**src/rtl/seven_seg_pkg.sv**
```systemverilog
// Shared segment type and active-high glyph constants for the hex display path.
// Bit order: seg[6]=a, seg[5]=b, seg[4]=c, seg[3]=d, seg[2]=e, seg[1]=f, seg[0]=g.
package seven_seg_pkg;

  typedef logic [6:0] seg_t;

  localparam seg_t SEG_0     = 7'h7E;
  localparam seg_t SEG_1     = 7'h30;
  localparam seg_t SEG_2     = 7'h6D;
  localparam seg_t SEG_3     = 7'h79;
  localparam seg_t SEG_4     = 7'h33;
  localparam seg_t SEG_5     = 7'h5B;
  localparam seg_t SEG_6     = 7'h5F;
  localparam seg_t SEG_7     = 7'h70;
  localparam seg_t SEG_8     = 7'h7F;
  localparam seg_t SEG_9     = 7'h7B;
  localparam seg_t SEG_A     = 7'h77;
  // b and d use lower-case shapes so they stay distinct from 8 and 0
  localparam seg_t SEG_B     = 7'h1F;
  localparam seg_t SEG_C     = 7'h4E;
  localparam seg_t SEG_D     = 7'h3D;
  localparam seg_t SEG_E     = 7'h4F;
  localparam seg_t SEG_F     = 7'h47;
  localparam seg_t SEG_BLANK = 7'h00;

endpackage

```
**src/rtl/seven_segment_decoder_hex_to_seg.sv**
```systemverilog
// Pure combinational nibble-to-glyph lookup, active-high.
// Any unknown nibble bit falls through to the blank pattern.
module hex_to_seg
  import seven_seg_pkg::*;
(
  input  logic [3:0] nibble_i,
  output seg_t       seg_o
);

  always_comb begin
    seg_o = SEG_BLANK;
    case (nibble_i)
      4'h0:    seg_o = SEG_0;
      4'h1:    seg_o = SEG_1;
      4'h2:    seg_o = SEG_2;
      4'h3:    seg_o = SEG_3;
      4'h4:    seg_o = SEG_4;
      4'h5:    seg_o = SEG_5;
      4'h6:    seg_o = SEG_6;
      4'h7:    seg_o = SEG_7;
      4'h8:    seg_o = SEG_8;
      4'h9:    seg_o = SEG_9;
      4'hA:    seg_o = SEG_A;
      4'hB:    seg_o = SEG_B;
      4'hC:    seg_o = SEG_C;
      4'hD:    seg_o = SEG_D;
      4'hE:    seg_o = SEG_E;
      4'hF:    seg_o = SEG_F;
      default: seg_o = SEG_BLANK;
    endcase
  end

endmodule

```
**src/rtl/seven_segment_decoder.sv**
```systemverilog
// Registered hex-to-seven-segment decoder, one pipeline stage, synchronous reset.
// Define SEVEN_SEG_ACTIVE_LOW_EN for common-anode (inverted) segment drive.
module seven_segment_decoder
  import seven_seg_pkg::*;
(
  input  logic       clk,
  input  logic       rst,
  input  logic       w,
  input  logic       x,
  input  logic       y,
  input  logic       z,
  output logic [6:0] seg
);

  seg_t dec_s;
  seg_t seg_d;
  seg_t seg_q;

  hex_to_seg u_hex_to_seg (
    .nibble_i ({w, x, y, z}),
    .seg_o    (dec_s)
  );

`ifdef SEVEN_SEG_ACTIVE_LOW_EN
  localparam seg_t SEG_OFF = ~SEG_BLANK;
  assign seg_d = ~dec_s;
`else
  localparam seg_t SEG_OFF = SEG_BLANK;
  assign seg_d = dec_s;
`endif

  always_ff @(posedge clk) begin
    if (rst) begin
      seg_q <= SEG_OFF;
    end else begin
      seg_q <= seg_d;
    end
  end

  assign seg = seg_q;

endmodule

```
**config.mk**
```make
export PLATFORM = ihp-sg13g2
export DESIGN_NAME = seven_segment_decoder
export DESIGN_NICKNAME = d
export VERILOG_FILES = /design/src/rtl/seven_seg_pkg.sv /design/src/rtl/seven_segment_decoder_hex_to_seg.sv /design/src/rtl/seven_segment_decoder.sv
export SDC_FILE = /design/constraint.sdc
export NUM_CORES = 1
export LEC_CHECK = 0
export ABC_CLOCK_PERIOD_IN_PS = 800
export BUFFER_PORTS_ARGS = -buffer_cell sg13g2_buf_4
export CAP_MARGIN = 20
export CORE_AREA = 18 18 81 84
export DETAILED_ROUTE_END_ITERATION = 10
export DIE_AREA = 0 0 99 102
export GPL_TIMING_DRIVEN = 0
export PLACE_DENSITY = 0.47
export SKIP_LAST_GASP = 1
export SYNTH_ARGS = -nofsm -noshare
export SYNTH_HDL_FRONTEND = slang
export SYNTH_HIERARCHICAL = 1
export SYNTH_SLANG_ARGS = --single-unit
```
**constraint.sdc**
```tcl
create_clock -name clk -period 0.8 [get_ports clk]
set_input_delay 0.04 -clock clk [delete_from_list [all_inputs] [get_ports clk]]
set_output_delay 0.04 -clock clk [all_outputs]
set_load 0.1 [all_outputs]
```
**ihp-sg13g2_excerpts/config.mk**
```make
# From ihp-sg13g2/config.mk (excerpt)
# The design's config.mk overrides what is set with ?=.
export DONT_USE_CELLS += \
sg13g2_lgcp_1 \
sg13g2_sighold \
sg13g2_slgcp_1 \
sg13g2_dfrbp_2
export IO_PLACER_V ?= Metal2
export IO_PLACER_H ?= Metal3
export CORE_MARGIN ?= 17.5
export PLACE_DENSITY ?= 0.65
export MIN_ROUTING_LAYER    ?= Metal2
export MAX_ROUTING_LAYER    ?= Metal5
```
**ihp-sg13g2_excerpts/tech.lef**
```lef
# From ihp-sg13g2/lef/sg13g2_tech.lef (excerpt)
LAYER Metal1
  TYPE ROUTING ;
  DIRECTION HORIZONTAL ;
  PITCH 0.42 ;
  WIDTH 0.16 ;
END Metal1
LAYER Metal2
  TYPE ROUTING ;
  DIRECTION VERTICAL ;
  PITCH 0.48 ;
  WIDTH 0.20 ;
END Metal2
LAYER Metal3
  TYPE ROUTING ;
  DIRECTION HORIZONTAL ;
  PITCH 0.42 ;
  WIDTH 0.20 ;
END Metal3
LAYER Metal4
  TYPE ROUTING ;
  DIRECTION VERTICAL ;
  PITCH 0.48 ;
  WIDTH 0.20 ;
END Metal4
LAYER Metal5
  TYPE ROUTING ;
  DIRECTION HORIZONTAL ;
  PITCH 0.42 ;
  WIDTH 0.20 ;
END Metal5
# From ihp-sg13g2/lef/sg13g2_stdcell.lef (excerpt)
SITE CoreSite
  CLASS CORE ;
  SIZE 0.48 BY 3.78 ;
END CoreSite
```
**ihp-sg13g2_excerpts/setRC.tcl**
```tcl
# From ihp-sg13g2/setRC.tcl (excerpt)
# Resistance in kohm and capacitance in pF, per um of wire. Final timing uses extracted values instead.
set_layer_rc -layer Metal2 -resistance 2.53519E-03 -capacitance 1.69121E-04
set_layer_rc -layer Metal3 -resistance 1.54329E-03 -capacitance 1.82832E-04
set_layer_rc -layer Metal4 -resistance 6.31424E-04 -capacitance 1.66454E-04
set_layer_rc -layer Metal5 -resistance 6.84051E-04 -capacitance 8.57431E-05
set_wire_rc -signal -resistance 2.07259E-03 -capacitance 1.73072E-04
set_wire_rc -clock -resistance 2.48603E-03 -capacitance 1.44812E-04
```
**ihp-sg13g2_excerpts/cells.lib**
```liberty
/* An excerpt, not the whole library; the values are those that the flow read. Cells: for some kinds
   of gate, the type with the most total area after synthesis (run 1). It also covers part of the
   worst setup path after layout (run 1). Some of that path's arcs have their delay table, in full.
   The other tables are samples, cut to their first index points. Other cells, attributes and tables
   are omitted. */
/* ihp-sg13g2/lib/sg13g2_stdcell_typ_1p20V_25C.lib */
library (sg13g2_stdcell_typ_1p20V_25C) {
  delay_model : table_lookup;
  capacitive_load_unit (1,pf);
  leakage_power_unit : "1pW";
  time_unit : "1ns";
  voltage_unit : "1V";
  nom_temperature : 25;
  nom_voltage : 1.2;
  operating_conditions (sg13g2_stdcell_typ_1p20V_25C) {
    process : 1;
    temperature : 25;
    voltage : 1.2;
  }
  lu_table_template (TIMING_DELAY_7x7ds1) {
    variable_1 : input_net_transition;
    variable_2 : total_output_net_capacitance;
  }
  power_lut_template (passive_POWER_7x1ds1) {
    variable_1 : input_transition_time;
  }
  cell (sg13g2_buf_1) {
    area : 7.2576;
    pin (X) {
      direction : "output";
      function : "A";
      max_capacitance : 0.3;
      timing () {
        related_pin : "A";
        timing_sense : positive_unate;
        timing_type : combinational;
        cell_rise (TIMING_DELAY_7x7ds1) {
          index_1 ("0.0186, 0.0966, 0.174, 0.3294, 0.6408, 1.263, 2.5074");
          index_2 ("0.001, 0.0234, 0.039, 0.0648, 0.108, 0.18, 0.3");
          values ( \
            "0.0497009, 0.115315, 0.158891, 0.230819, 0.350969, 0.551218, 0.884669", \
            "0.0829743, 0.149228, 0.192875, 0.26469, 0.385024, 0.585176, 0.91895", \
            "0.103788, 0.170779, 0.214343, 0.286279, 0.406452, 0.606907, 0.940268", \
            "0.132908, 0.202704, 0.246186, 0.317797, 0.437829, 0.63809, 0.971759", \
            "0.172056, 0.249008, 0.292117, 0.363637, 0.483223, 0.683356, 1.01661", \
            "0.224761, 0.315172, 0.358203, 0.429152, 0.5489, 0.747993, 1.08054", \
            "0.295565, 0.406667, 0.45348, 0.525325, 0.64542, 0.845755, 1.1786" \
          );
        }
      }
    }
    pin (A) {
      direction : "input";
      capacitance : 0.00226339;
    }
  }
  cell (sg13g2_dfrbpq_1) {
    area : 48.9888;
    cell_leakage_power : 510.516;
    pin (Q) {
      direction : "output";
      function : "IQ";
      max_capacitance : 0.3;
    }
    pin (CLK) {
      direction : "input";
      capacitance : 0.00276968;
      internal_power () {
        rise_power (passive_POWER_7x1ds1) {
          index_1 ("0.0186, 0.0966, 0.174");
          values ( \
            "0.0110468, 0.0106605, 0.0106869" \
          );
        }
      }
    }
    pin (D) {
      direction : "input";
      capacitance : 0.00141962;
    }
    pin (RESET_B) {
      direction : "input";
      capacitance : 0.00508666;
    }
    ff (IQ,IQN) {
      clear : "RESET_B'";
      clocked_on : "CLK";
      next_state : "D";
    }
  }
  cell (sg13g2_nor2_1) {
    area : 7.2576;
    pin (Y) {
      direction : "output";
      function : "!(A+B)";
      max_capacitance : 0.3;
      timing () {
        related_pin : "B";
        timing_sense : negative_unate;
        timing_type : combinational;
        cell_rise (TIMING_DELAY_7x7ds1) {
          index_1 ("0.0186, 0.0966, 0.174, 0.3294, 0.6408, 1.263, 2.5074");
          index_2 ("0.001, 0.0234, 0.039, 0.0648, 0.108, 0.18, 0.3");
          values ( \
            "0.0354437, 0.167884, 0.257977, 0.406183, 0.654438, 1.06774, 1.75696", \
            "0.0583183, 0.203188, 0.293381, 0.442158, 0.690831, 1.10461, 1.79402", \
            "0.0706742, 0.236449, 0.327929, 0.476635, 0.725244, 1.14, 1.82824", \
            "0.0875366, 0.294866, 0.395804, 0.54924, 0.798443, 1.21217, 1.90141", \
            "0.110238, 0.382659, 0.507416, 0.682432, 0.944948, 1.36212, 2.05097", \
            "0.139966, 0.503209, 0.664244, 0.885028, 1.19355, 1.64636, 2.34522", \
            "0.178398, 0.659607, 0.878351, 1.16965, 1.5666, 2.11326, 2.89652" \
          );
        }
      }
    }
    pin (A) {
      direction : "input";
      capacitance : 0.00304068;
    }
    pin (B) {
      direction : "input";
      capacitance : 0.00291906;
    }
  }
  cell (sg13g2_nor2b_1) {
    area : 9.072;
    cell_leakage_power : 130.258;
    pin (Y) {
      direction : "output";
      function : "!(A+!B_N)";
      max_capacitance : 0.3;
    }
    pin (A) {
      direction : "input";
      capacitance : 0.00292348;
    }
    pin (B_N) {
      direction : "input";
      capacitance : 0.00226593;
    }
  }
  cell (sg13g2_o21ai_1) {
    area : 9.072;
    cell_leakage_power : 126.64;
    pin (Y) {
      direction : "output";
      function : "!((A1+A2)*B1)";
      max_capacitance : 0.3;
    }
    pin (A1) {
      direction : "input";
      capacitance : 0.00337155;
    }
    pin (A2) {
      direction : "input";
      capacitance : 0.0033406;
    }
    pin (B1) {
      direction : "input";
      capacitance : 0.00320963;
    }
  }
}
```
### Cells and area after synthesis (run 1), for the excerpt's cell types

Instances and area
* dfrbpq_1: count 7, area 342.9 um2
* nor2b_1: count 8, area 72.6 um2
* o21ai_1: count 6, area 54.4 um2
* nor2_1: count 4, area 29.0 um2
* types not in the excerpt (13): count 22, area 273.8 um2
* total: count 47, area 772.8 um2

### Slew, load and delay along the final worst setup path (run 1)

With extracted wires. A load is pins plus wire; the timer also models wire resistance, so a delay can differ from the table's value at that load.

* path kind: input port to flip-flop
* arrival at the input port: 0.0400 ns

Arcs
* buf_8: pins A to X, transitions rise to rise, input wire delay 0.0001 ns, input slew 0.0002 ns, fanout 2, load 0.0126 pF, arc delay 0.0514 ns, arrival at the output 0.0915 ns
* buf_1: pins A to X, transitions rise to rise, input wire delay 0.0002 ns, input slew 0.0188 ns, fanout 8, load 0.0343 pF, arc delay 0.1456 ns, arrival at the output 0.2372 ns
* inv_1: pins A to Y, transitions rise to fall, input wire delay 0.0002 ns, input slew 0.1453 ns, fanout 4, load 0.0158 pF, arc delay 0.1079 ns, arrival at the output 0.3454 ns
* nor2_1: pins B to Y, transitions fall to rise, input wire delay 0.0000 ns, input slew 0.0822 ns, fanout 3, load 0.0134 pF, arc delay 0.1327 ns, arrival at the output 0.4781 ns
* a22oi_1: pins A1 to Y, transitions rise to fall, input wire delay 0.0001 ns, input slew 0.1311 ns, fanout 1, load 0.0034 pF, arc delay 0.0970 ns, arrival at the output 0.5752 ns
* nor2b_1: pins B_N to Y, transitions fall to fall, input wire delay 0.0000 ns, input slew 0.0646 ns, fanout 1, load 0.0029 pF, arc delay 0.0833 ns, arrival at the output 0.6586 ns

* data arrival time: 0.6586 ns
* data required time: 0.8390 ns
* slack: 0.1804 ns

==> results by group, run 1 <==
Timing
  – Fin crit share: 77.5%
  – RSZ-0062 raised after global routing: false
  – Fin crit period: 0.620 ns
  – Final slew viol count: 0
  – Final Hold Viols: 0
  – F_max: 1610 MHz
  – Setup TNS Final: 0 ns
  – Slew Limit Headroom: 93.8%
  – Pins over their fanout limit: 0
  – Final setup viols: 0
  – Slew @ Worst Pin: 0.155 ns

Power and ir drop
  – Maximum vdd drop: 0.852 mV
  – Leak: 193 nW
  – Comb power frac: 25.4%
  – Sequential power share: 57.3%
  – Clock power share: 17.3%
  – Power density cells: 876 mW/mm²
  – Switch share: 25.1%
  – P_int: 0.000657 W
  – Sw power: 0.000220 W

Setup path
  – Slowest Stage Delay on Critical Path: 0.15 ns
  – Crit path kind: primary input to flip-flop
  – Critical path required time: 0.84 ns
  – Worst path cell trace: buf_8 > buf_1 > inv_1 > nor2_1 > a22oi_1 > nor2b_1
  – Crit path DAT: 0.66 ns
  – CP Launch Point: x
  – Element type at the critical path start: primary input
  – CP delay by family, top: buffers and inverters
  – CP max-delay cell: buf_1
  – WP depth: 6
  – Worst Path Buf+Inv: 3
  – Worst setup path endpoint: seg[0]
  – Setup crit end kind: flip-flop
  – Crit Path Max Fanout: 8

Die
  – Die area: 0.0101 mm²
  – N_taps: 0
  – Core Rows: 17
  – Core box area: 0.00401 mm²
  – # IOs: 13
  – Die X: 99 µm
  – Chip height: 102 µm
  – Initial core utilization: 19.3%

Routing
  – Routed Antenna Nets: 0
  – 1st-pass router iterations: 4
  – WL Metal2: 644 µm
  – Routed WL: 1180 µm
  – WL Metal3: 533 µm
  – WL Metal4: 5 µm
  – Residual DRC: 0
  – DR WL/cell: 17.1 µm
  – DR vias: 339
  – Initial DRC count: 10
  – DR vias/cell: 4.91

Clock tree
  – Post-CTS sizing: 0
  – CTS tree: built
  – Num CTS Buffers: 3
  – Clock-pin transition on the worst setup and hold timing paths: 0.04 ns
  – # hold bufs at CTS: 0
  – # H-tree levels: 1
  – CTS root buffer: buf_2
  – Post-CTS setup repair buffer count: 0
  – CTS Sinks: 7
  – Clock Tree Buf Depth: 2

Yosys
  – #FFs+latches synth: 7
  – Distinct cells, synth: 17
  – Yosys top cell area share: 44.4%
  – Post-synth top area cell: dfrbpq_1
  – Synth Flop Type: dfrbpq_1
  – Area of the mapped netlist: 773 µm²
  – YS warnings: 4
  – Post-synth top cells: nor2b_1, dfrbpq_1, o21ai_1
  – Count leader, synth: nor2b_1
  – Top post-synthesis cells by area: dfrbpq_1, nor2b_1, o21ai_1, buf_8, buf_16
  – Sequential area share after synthesis: 44.4%
  – Syn_area_per_cell: 16.4 µm²
  – Post-Syn Instances: 47

Global route
  – GRT Residual Overflow: 0
  – Global-route wire length before repair: 2050 µm
  – Vias in the first global route: 378
  – GR Util All Layers: 1.91%
  – Largest net degree at the start of global routing: 9
  – Antenna violations before repair: 0

Job
  – Maxcap violations: 0

Layout
  – Syn-to-layout area delta: 29.6%
  – Share of cells above drive strength 1: 23.2%
  – Nets: 76
  – Final Instance Area: 0.00100 mm²
  – Max reg flops: 7
  – Ant diodes: 0

Place
  – DP Area: 969 µm²
  – GP Congestion: 0.454
  – Hpwl dp: 1010 µm
  – Buffers added on ports: 9

Worst hold path
  – Hold Crit Class: primary input to flip-flop

Outcome
  – Run status: finished, final reports clean
[power groups by stage]
stage	Combinational, W	Clock [W]	Sequential [W]
after floorplan	0.0000768	0	0.000599
after global placement	0.000221	0	0.000507
after detailed placement	0.000224	0	0.000507
after CTS	0.000225	0.000157	0.000502
after global routing	0.000237	0.000179	0.000503
final	0.000223	0.000152	0.000502
[per-stage QoR]
step / util (%) / hold slack [ns] / power [W] / std cells / setup WS [ns]
floorplan: - / 0.0928 / 0.000676 / 53 / 0.260
global placement: 23.6 / 0.197 / 0.000728 / 62 / 0.194
detailed placement: 24.2 / 0.195 / 0.000732 / 65 / 0.0284
CTS: 25.0 / 0.0330 / 0.000884 / 69 / 0.190
global route: 25.0 / 0.0299 / 0.000920 / 69 / 0.118
finish: 25.0 / 0.0349 / 0.000877 / 69 / 0.180
[layout make-up]
type,instances,area [µm²]
fillers,287,3010
flip-flops and latches,7,343
multi-input cells,33,314
repair buffers,12,152
plain buffers,3,92.5
tie cells,7,50.8
clock buffers,3,27.2
inverters,3,16.3
clock inverters,1,5.44
[cell usage in the layout, fill, tap and decap left out, drive strengths merged]
cell,count
a21oi,1
a22oi,4
buf,18
dfrbpq,7
inv,4
nand2,1
nand2b,3
nand3,2
nor2,4
nor2b,8
nor3,2
o21ai,6
tiehi,7
xnor2,1
xor2,1
[metal layers]
layer   track usage [%]  vias to the layer above  share of wire, %
Metal1                -                      198                 -
Metal2             4.84                      139                54
Metal3             2.97                        2                45
Metal4                0                        0              0.42
Metal5                0                        -                 0
[worst min-delay path by stage]
stage | start | endpoint | slack [ns] | cells past startpoint
after floorplan | rst | seg[0] | 0.09 | 1
after global placement | rst | seg[1] | 0.20 | 2
after detailed placement | rst | seg[1] | 0.19 | 2
after CTS | rst | seg[1] | 0.03 | 2
after global routing | rst | seg[1] | 0.03 | 2
final | rst | seg[1] | 0.03 | 2
[cell families (layout without fill, tap and decap cells)]
family / after synthesis / in the layout / share of synthesized area, %
flip-flops: 7 / 7 / 44.4
XOR/XNOR: 2 / 2 / 3.76
other: 1 / 7 / 0.939
buffers and inverters: 6 / 22 / 14.1
AND/OR/NAND/NOR: 20 / 20 / 23.0
AO/OA/AOI/OAI: 11 / 11 / 13.8
Power figures use the tool's default switching activity.
==> inputs of run 2 (changes only) <==
--- a/config.mk
+++ b/config.mk
@@ -12,7 +12,7 @@
 export DETAILED_ROUTE_END_ITERATION = 10
 export DIE_AREA = 0 0 99 102
 export GPL_TIMING_DRIVEN = 0
-export PLACE_DENSITY = 0.47
+export PLACE_DENSITY = 0.45
 export SKIP_LAST_GASP = 1
 export SYNTH_ARGS = -nofsm -noshare
 export SYNTH_HDL_FRONTEND = slang
==> results by group, run 2 (same netlist as run 1, synthesis figures left out) <==
Timing
  – Slew Limit Headroom: 93.9% (about the same)
  – RSZ-0062 raised after global routing: false
  – Fin crit period: 0.623 ns (+0.00354 ns)
  – F_max: 1600 MHz (-0.57%)
  – Final slew viol count: 0 (unchanged)
  – Setup TNS Final: 0 ns (unchanged)
  – Hold WS: 0.0350 ns (+0.0000748 ns)
  – Fin crit share: 77.9% (+0.44 points)
  – Pins over their fanout limit: 0 (unchanged)
  – Final setup viols: 0 (unchanged)
  – Final Hold Viols: 0 (unchanged)
  – Slew @ Worst Pin: 0.154 ns (-0.00113 ns)

Setup path
  – Crit path kind: primary input to flip-flop
  – Element type at the critical path start: primary input
  – Crit path DAT: 0.66 ns (about the same)
  – Crit Path Max Fanout: 8 (unchanged)
  – Setup crit end kind: flip-flop
  – Critical path required time: 0.84 ns (about the same)

Die
  – Chip height: 102 µm (unchanged)
  – Initial core utilization: 19.3% (unchanged)
  – N_taps: 0 (unchanged)
  – Die area: 0.0101 mm² (unchanged)
  – Core box area: 0.00401 mm² (unchanged)
  – # IOs: 13 (unchanged)
  – Core Rows: 17 (unchanged)
  – Die X: 99 µm (unchanged)

Routing
  – Routed Antenna Nets: 0 (unchanged)
  – Routed WL: 1110 µm (-6.3%)
  – Residual DRC: 0 (unchanged)
  – DR vias/cell: 4.74 (-3.5%)
  – DR vias: 327 (-3.5%)
  – DR WL/cell: 16.1 µm (-6.3%)
  – 1st-pass router iterations: 4 (unchanged)
  – Initial DRC count: 15 (+5)

Clock tree
  – CTS root buffer: buf_2
  – Clock Tree Buf Depth: 2 (unchanged)
  – Num CTS Buffers: 3 (unchanged)
  – Post-CTS setup repair buffer count: 0 (unchanged)
  – # H-tree levels: 1 (unchanged)
  – # hold bufs at CTS: 0 (unchanged)
  – Clock-pin transition on the worst setup and hold timing paths: 0.04 ns (about the same)
  – CTS Sinks: 7 (unchanged)
  – CTS tree: built
  – Post-CTS sizing: 0 (unchanged)

Global route
  – Antenna violations before repair: 0 (unchanged)
  – GR Util All Layers: 1.85% (-0.063 points)
  – Global-route wire length before repair: 1990 µm (-3.2%)
  – Vias in the first global route: 359 (-5.0%)
  – GRT Residual Overflow: 0 (unchanged)
  – Largest net degree at the start of global routing: 9 (unchanged)

Power and ir drop
  – Total power: 0.000876 W (-0.13%)
  – Leak: 192 nW (-0.21%)
  – Power density cells: 875 mW/mm² (-0.13%)
  – Maximum vdd drop: 0.745 mV (-13%)

Outcome
  – Run status: finished, final reports clean

Layout
  – Share of cells above drive strength 1: 23.2% (unchanged)
  – Ant diodes: 0 (unchanged)
  – Commonest non-fill, non-tap cell in the layout: buf_4
  – Syn-to-layout area delta: 29.6% (unchanged)
  – Final Core Density: 25.0% (unchanged)
  – Commonest cells after routing, fill and taps aside: buf_4, nor2b_1, dfrbpq_1, tiehi, o21ai_1
  – Register Area: 343 µm² (unchanged)
  – Filler cell count: 290 (+1.0%)
  – Max reg flops: 7 (unchanged)
  – Nets: 76 (unchanged)
  – Area of the multi-input gates: 314 µm² (unchanged)

Worst hold path
  – Hold Crit Class: primary input to flip-flop

Place
  – Buffers added on ports: 9 (unchanged)
  – GP Congestion: 0.455 (about the same)

Job
  – Maxcap violations: 0 (unchanged)
run 2: metrics by stage:
| stage | setup WS, ns | std cells | area [µm²] |
|---|---|---|---|
| after floorplan | 0.260 | 53 | 816 |
| after global placement | 0.185 | 62 | 947 |
| after detailed placement | 0.0154 | 65 | 969 |
| after CTS | 0.178 | 69 | 1000 |
| after global routing | 0.0900 | 69 | 1000 |
| final | 0.177 | 69 | 1000 |
run 2: per-layer routing:
layer | part of all wire (%) | wire (µm) | GRT usage (%) | vias up
Metal5 | 0 | 0 | 0 | -
Metal4 | 0 | 0 | 0 | 0
Metal3 | 52 | 574 | 2.86 | 0
Metal2 | 48 | 534 | 4.70 | 127
Metal1 | - | - | - | 200
run 2: layout make-up:
class	instances	area share, %
sequential	7	34.2
clock buffer	3	2.72
tie	7	5.07
multi-input combinational	33	31.3
timing repair buffer	12	15.2
clock inverter	1	0.543
inverter	3	1.63
buffer	3	9.24
run 2: path summary, 6_finish.rpt:
path              depth (start not counted)     end  slack (ns)  startpoint
setup / recovery                          6  seg[0]        0.18           x
hold / removal                            2  seg[1]        0.04         rst
run 2: where the power goes:
part / switching (W) / internal [W]
registers: 0.00000442 / 0.000498
logic: 0.000140 / 0.0000817
clock network: 0.0000739 / 0.0000775
total: 0.000219 / 0.000657
run 2: critical path, stage by stage:
cell	delay, ns
buf_8	0.05
buf_1	0.14
inv_1	0.11
nor2_1	0.13
a22oi_1	0.10
nor2b_1	0.08
